### config.mk
export PLATFORM = ihp-sg13g2
export DESIGN_NAME = star_seq_ctrl
export DESIGN_NICKNAME = d
export VERILOG_FILES = /design/src/rtl/star_seq_ctrl.sv
export SDC_FILE = /design/constraint.sdc
export NUM_CORES = 1
export LEC_CHECK = 0
export BUFFER_PORTS_ARGS = -buffer_cell sg13g2_buf_1
export CAP_MARGIN = 20
export CORE_MARGIN = 24
export CORE_UTILIZATION = 58
export CTS_BUF_LIST = sg13g2_buf_8
export DETAILED_ROUTE_END_ITERATION = 10
export HOLD_SLACK_MARGIN = 0.05
export PLACE_DENSITY = 0.85
export SYNTH_ARGS = -nofsm -noshare
export SYNTH_HDL_FRONTEND = slang
export SYNTH_SLANG_ARGS = --single-unit
### constraint.sdc
create_clock -name clk -period 1.5 [get_ports clk]
set_input_delay 0.075 -clock clk [delete_from_list [all_inputs] [get_ports clk]]
set_output_delay 0.075 -clock clk [all_outputs]
set_load 0.03 [all_outputs]
### src/rtl/star_seq_ctrl.sv
// Phase sequencer for the STAR softmax datapath: fetches one row at a time,
// strobes CAMSUB / FindSub / EXP in order and accumulates a saturating exp sum per row.
module star_seq_ctrl #(
  parameter int unsigned N_ELEM = 16,
  parameter int unsigned N_ROWS = 16,
  parameter int unsigned ADDR_W = 9,
  parameter int unsigned SUM_W  = 12
) (
  input  logic                        clk,
  input  logic                        reset,
  input  logic                        start,
  output logic                        data_req,
  output logic [ADDR_W-1:0]           data_addr,
  input  logic [7:0]                  data,
  output logic [7:0]                  xi,
  output logic                        CAMSUB_req,
  output logic                        FindSub_req,
  output logic                        EXP_req,
  input  logic [7:0]                  exp,
  output logic [SUM_W-1:0]            Sum_exp,
  output logic [$clog2(N_ROWS)-1:0]   row_idx,
  output logic                        row_done,
  output logic                        busy,
  output logic                        finish
);

  localparam int unsigned CNT_W = $clog2(N_ELEM + 1);
  localparam int unsigned ROW_W = $clog2(N_ROWS);
  localparam logic [CNT_W-1:0]  CNT_LAST  = CNT_W'(N_ELEM);
  localparam logic [CNT_W-1:0]  CNT_RUN   = CNT_W'(N_ELEM - 1);
  localparam logic [ROW_W-1:0]  ROW_LAST  = ROW_W'(N_ROWS - 1);
  localparam logic [ADDR_W-1:0] BASE_STEP = ADDR_W'(N_ELEM);

  typedef enum logic [3:0] {
    S_IDLE, S_FETCH, S_GAP1, S_FINDSUB, S_GAP2, S_EXP, S_DRAIN, S_ROWEND, S_DONE
  } state_t;

  state_t              r_state, w_next;
  logic [CNT_W-1:0]    r_cnt;
  logic [ROW_W-1:0]    r_row;
  logic [ADDR_W-1:0]   r_base;
  logic [ADDR_W-1:0]   r_addr_last;
  logic [7:0]          r_xi;
  logic [SUM_W-1:0]    r_acc;
  logic [SUM_W-1:0]    r_sum;

  logic                w_run_init, w_cnt_clr, w_cnt_inc, w_acc_en, w_sum_ld, w_row_adv;
  logic [ADDR_W-1:0]   w_addr;
  logic [SUM_W:0]      w_sum_ext;
  logic [SUM_W-1:0]    w_acc_next;

  assign w_addr     = r_base + ADDR_W'(r_cnt);
  assign w_sum_ext  = {1'b0, r_acc} + (SUM_W + 1)'(exp);
  assign w_acc_next = w_sum_ext[SUM_W] ? '1 : w_sum_ext[SUM_W-1:0];

  assign data_addr  = data_req ? w_addr : r_addr_last;
  assign xi         = r_xi;
  assign Sum_exp    = r_sum;
  assign row_idx    = r_row;

  always_ff @(posedge clk) begin
    if (reset) r_state <= S_IDLE;
    else       r_state <= w_next;
  end

  always_comb begin
    w_next      = r_state;
    data_req    = 1'b0;
    CAMSUB_req  = 1'b0;
    FindSub_req = 1'b0;
    EXP_req     = 1'b0;
    row_done    = 1'b0;
    busy        = 1'b1;
    finish      = 1'b0;
    w_run_init  = 1'b0;
    w_cnt_clr   = 1'b0;
    w_cnt_inc   = 1'b0;
    w_acc_en    = 1'b0;
    w_sum_ld    = 1'b0;
    w_row_adv   = 1'b0;
    case (r_state)
      S_IDLE: begin
        busy = 1'b0;
        if (start) begin
          w_next     = S_FETCH;
          w_run_init = 1'b1;
        end
      end
      S_FETCH: begin
        data_req   = (r_cnt != CNT_LAST);
        CAMSUB_req = (r_cnt != '0);
        if (r_cnt == CNT_LAST) begin
          w_next    = S_GAP1;
          w_cnt_clr = 1'b1;
        end else begin
          w_cnt_inc = 1'b1;
        end
      end
      S_GAP1: w_next = S_FINDSUB;
      S_FINDSUB: begin
        FindSub_req = 1'b1;
        if (r_cnt == CNT_RUN) begin
          w_next    = S_GAP2;
          w_cnt_clr = 1'b1;
        end else begin
          w_cnt_inc = 1'b1;
        end
      end
      S_GAP2: w_next = S_EXP;
      S_EXP: begin
        EXP_req  = 1'b1;
        w_acc_en = (r_cnt != '0);
        if (r_cnt == CNT_RUN) begin
          w_next    = S_DRAIN;
          w_cnt_clr = 1'b1;
        end else begin
          w_cnt_inc = 1'b1;
        end
      end
      // Final sample lands here; Sum_exp is loaded now so it is valid during row_done.
      S_DRAIN: begin
        w_acc_en = 1'b1;
        w_sum_ld = 1'b1;
        w_next   = S_ROWEND;
      end
      S_ROWEND: begin
        row_done = 1'b1;
        if (r_row == ROW_LAST) begin
          w_next = S_DONE;
        end else begin
          w_next    = S_FETCH;
          w_row_adv = 1'b1;
        end
      end
      S_DONE: begin
        busy   = 1'b0;
        finish = 1'b1;
        if (start) begin
          w_next     = S_FETCH;
          w_run_init = 1'b1;
        end
      end
      default: w_next = S_IDLE;
    endcase
  end

  always_ff @(posedge clk) begin
    if (reset) begin
      r_cnt       <= '0;
      r_row       <= '0;
      r_base      <= '0;
      r_addr_last <= '0;
      r_xi        <= '0;
      r_acc       <= '0;
      r_sum       <= '0;
    end else begin
      if (w_run_init || w_cnt_clr) r_cnt <= '0;
      else if (w_cnt_inc)          r_cnt <= r_cnt + 1'b1;

      if (w_run_init) begin
        r_row  <= '0;
        r_base <= '0;
      end else if (w_row_adv) begin
        r_row  <= r_row + 1'b1;
        r_base <= r_base + BASE_STEP;
      end

      if (w_run_init || w_row_adv) r_acc <= '0;
      else if (w_acc_en)           r_acc <= w_acc_next;

      if (w_sum_ld) r_sum <= w_acc_next;

      if (data_req) begin
        r_addr_last <= w_addr;
        r_xi        <= data;
      end
    end
  end

endmodule
==> flow_metrics.py <==
metrics = {
    "power_and_ir_drop": {
        "combPwrFrac_pct": 7.9,
        "cellInternalPower_uw": 3110,
        "seqPwrFrac_pct": 58.2,
        "peakVddDrop_mv": 5.32,
        "p_switching_uw": 664,
        "p_clk_share_pct": 33.9,
        "switching_share_pct": 17.6,
        "power_density_mw_per_mm2": 498,
        "p_leak_uw": 0.162,
    },
    "worst_hold_path": {
        "min_from": "reset",
        "hp-class": "in2reg",
        "hold-path-endpoint": "xi[3]$_SDFFE_PP0P_",
        "min_path_cells": 2,
    },
    "cells_and_area": {
        "layout.cells.non_filler": 540,
        "antennaDiodeCount": 0,
        "fillCellCount": 375,
        "fin_area_mm2": 0.00758,
        "nNetsFinal": 556,
        "area_growth_pct": 30.3,
        "drive_above_1_share_pct": 10.9,
    },
    "die": {
        "taps": 0,
        "dieArea_mm2": 0.0220,
        "fp.dieW_um": 148,
        "ios": 59,
        "start_util_pct": 61.7,
        "die_h_um": 148,
        "rows": 25,
        "coreArea_mm2": 0.00943,
    },
    "critical_path": {
        "end_kind": "flop",
        "rrSetupSlack_ns": -0.07,
        "timing.rr.start": "r_acc[1]$_SDFFE_PP0P_",
        "crit_path_start_kind": "flop",
        "critPathKind": "reg2reg",
        "r2r_end": "r_acc[0]$_SDFFE_PP0P_",
        "r2r_cells": 9,
        "crit_fanout": 4,
        "cp.arrival_ns": 1.65,
        "critical_path_required_ns": 1.58,
    },
    "detailed_routing": {
        "drt_first_pass_iters": 4,
        "wl_metal4_um": 850,
        "wl_metal3_mm": 5.14,
        "drc_errors": 0,
        "drtIter0Drc": 306,
        "wl_mm": 12.2,
        "metal2_length_mm": 6.19,
        "routedWlPerCell_um": 22.6,
        "vias": 3080,
        "route.antenna.remaining_nets": 0,
        "via_per_inst": 5.70,
    },
    "grt": {
        "grt_max_degree": 17,
        "grt_use_metal4_pct": 0.210,
        "grt_use_metal3_pct": 11.6,
        "use_metal2_pct": 19.4,
        "track_usage_pct": 7.57,
        "busiest_layer": "Metal2",
        "overflow": 0,
        "grt_pass1_wl_mm": 18.7,
        "grt_antenna_before_repair": 0,
        "grt_pass1_vias": 3057,
    },
    "clocking": {
        "clkLatencyLatePin_ns": 0.22,
        "htree_levels": 4,
        "cts_tree": "built",
        "cts.path.max_buffers": 2,
        "clock-sinks": 59,
        "cts_buffers": 17,
        "root_buffer": "buf_8",
        "clk_pin_slew_worst_paths_ns": 0.03,
    },
    "synthesis": {
        "synth_ff_type": "dfrbpq_1",
        "seq_area_frac_synth_pct": 49.6,
        "synth.distinct_cells": 31,
        "post-synth-top-count-cell": "dfrbpq_1",
        "synthTopCellsByArea": "dfrbpq_1, a21oi_1, o21ai_1",
        "synth_seq_cells": 59,
        "syn_inst": 369,
        "synth_warnings": 1,
        "syn_avg_cell_area_um2": 15.8,
        "yosysTopAreaCell": "dfrbpq_1",
        "netlist_area_mm2": 0.00582,
        "synth_top_area_share_pct": 49.6,
        "synthTopCellsByCount": "dfrbpq_1, nand2_1, nor2_1",
    },
    "sta": {
        "timing.final.crit_share_pct": 105,
        "setup_ws_ns": -0.0707,
        "rsz0062_at_grt": "true",
        "drv_fanout": 1,
        "slew_violations": 0,
        "period_needed_ns": 1.57,
        "finalHoldViolations": 0,
        "worstMarginPinSlew_ns": 0.333,
        "relSlewSlack_pct": 86.7,
        "hold_ws_ns": 0.0780,
        "fmax_mhz": 637,
        "finClkSkew_ns": 0.00257,
        "finalSetupViolCount": 9,
    },
    "place": {
        "placement.io_buffers": 58,
        "dp_hpwl_mm": 8.76,
        "routabilityCongestion": 0.506,
        "placed_cell_area_mm2": 0.00678,
        "dpl.cell_count": 499,
    },
    "flow_run": {
        "cap_violations": 0,
    },
    "outcome": {
        "status": "finished with violations",
        "violations": "max-fanout violations, negative setup slack",
    },
}
[worst max-delay path, stage by stage, from the launching register on]
cell	delay, ns
dfrbpq_2	0.20
a22oi_1	0.15
o21ai_1	0.17
nand3_1	0.14
a21o_1	0.18
a221oi_1	0.16
buf_2	0.14
buf_2	0.10
o21ai_1	0.06
a221oi_1	0.13
[logic make-up (layout without fill, tap and decap cells)]
group | Yosys count | after routing | share of synthesized area, %
xor+xnor | 30 | 30 | 7.48
flops | 59 | 59 | 49.6
other cells | 1 | 59 | 0.125
compound gates | 85 | 85 | 14.3
mux | 4 | 4 | 1.25
simple gates | 158 | 158 | 23.4
buf+inv | 32 | 145 | 3.74
[worst max path at each step]
stage                             from                   endpoint  slack, ns  cells past startpoint
2_1_floorplan  r_state[1]$_SDFFE_PP0P_  r_addr_last[4]$_SDFF_PP0_       0.11                      6
3_3_place_gp                    exp[1]      r_acc[4]$_SDFFE_PP0P_       0.05                      9
3_5_place_dp     r_acc[1]$_SDFFE_PP0P_      r_acc[4]$_SDFFE_PP0P_      -0.06                      8
4_1_cts          r_acc[1]$_SDFFE_PP0P_      r_acc[4]$_SDFFE_PP0P_     -0.006                      8
5_1_grt          r_acc[1]$_SDFFE_PP0P_      r_acc[4]$_SDFFE_PP0P_      -0.20                      9
6_report         r_acc[1]$_SDFFE_PP0P_      r_acc[0]$_SDFFE_PP0P_      -0.07                      9
[cell type report]
cell class	count	area [um^2]	area share [%]
timing repair buffer	109	942	12.4
clock inverter	5	27.2	0.359
multi-input combinational	277	2810	37.1
clock buffer	17	401	5.29
tie	59	428	5.65
sequential	59	2900	38.2
inverter	14	79.8	1.05
[registers in the layout (all words and copies together) (netlist names)]
name and flops:
Sum_exp 12, r_acc 12, r_addr_last 9, xi 8, r_base 5, r_cnt 5
r_state 4, row_idx 4
[power by group through the flow]
stage	clock (uW)	combinational, uW	sequential [uW]
after global placement	0	261	2210
final	1280	300	2200
after detailed placement	0	265	2210
after global routing	1370	330	2200
after floorplan	0	165	2220
after CTS	1300	285	2190
[what timing repair did]
item / in CTS / in global routing
cloned: 0 / 0
setup endpoints to repair: 10 / 31
hold buffers: 8 / 0
resized for setup: 9 / 28
setup buffers: 5 / 7
pin swaps: 1 / 23
endpoints found under the hold margin: 8 / 0
[per-layer routing]
| metal | vias to the layer above | part of all wire [%] |
|---|---|---|
| Metal1 | 1590 | - |
| Metal4 | 0 | 7.0 |
| Metal5 | - | 0 |
| Metal3 | 126 | 42 |
| Metal2 | 1364 | 51 |
[layout by cell type, fill, tap and decap left out, types with 12 or more instances in the layout]
master    instances
a21oi_1          33
tiehi            59
and2_1           17
nand3_1          12
buf_2            13
buf_8            19
nor2_1           36
nand2_1          40
xor2_1           13
inv_1            17
o21ai_1          33
buf_1            83
xnor2_1          17
dfrbpq_1         56
[stage by stage]
step / total power, uW / worst slack (ns) / utilization [%] / TNS, ns
floorplan: 2390 / 0.106 / - / 0
global placement: 2470 / 0.0512 / 71.9 / 0
detailed placement: 2480 / -0.0624 / 71.9 / -0.108
CTS: 3770 / -0.00597 / 78.5 / -0.00597
global route: 3900 / -0.203 / 80.4 / -2.71
finish: 3780 / -0.0707 / 80.4 / -0.222
No activity file was read; power rests on OpenSTA's default activity.
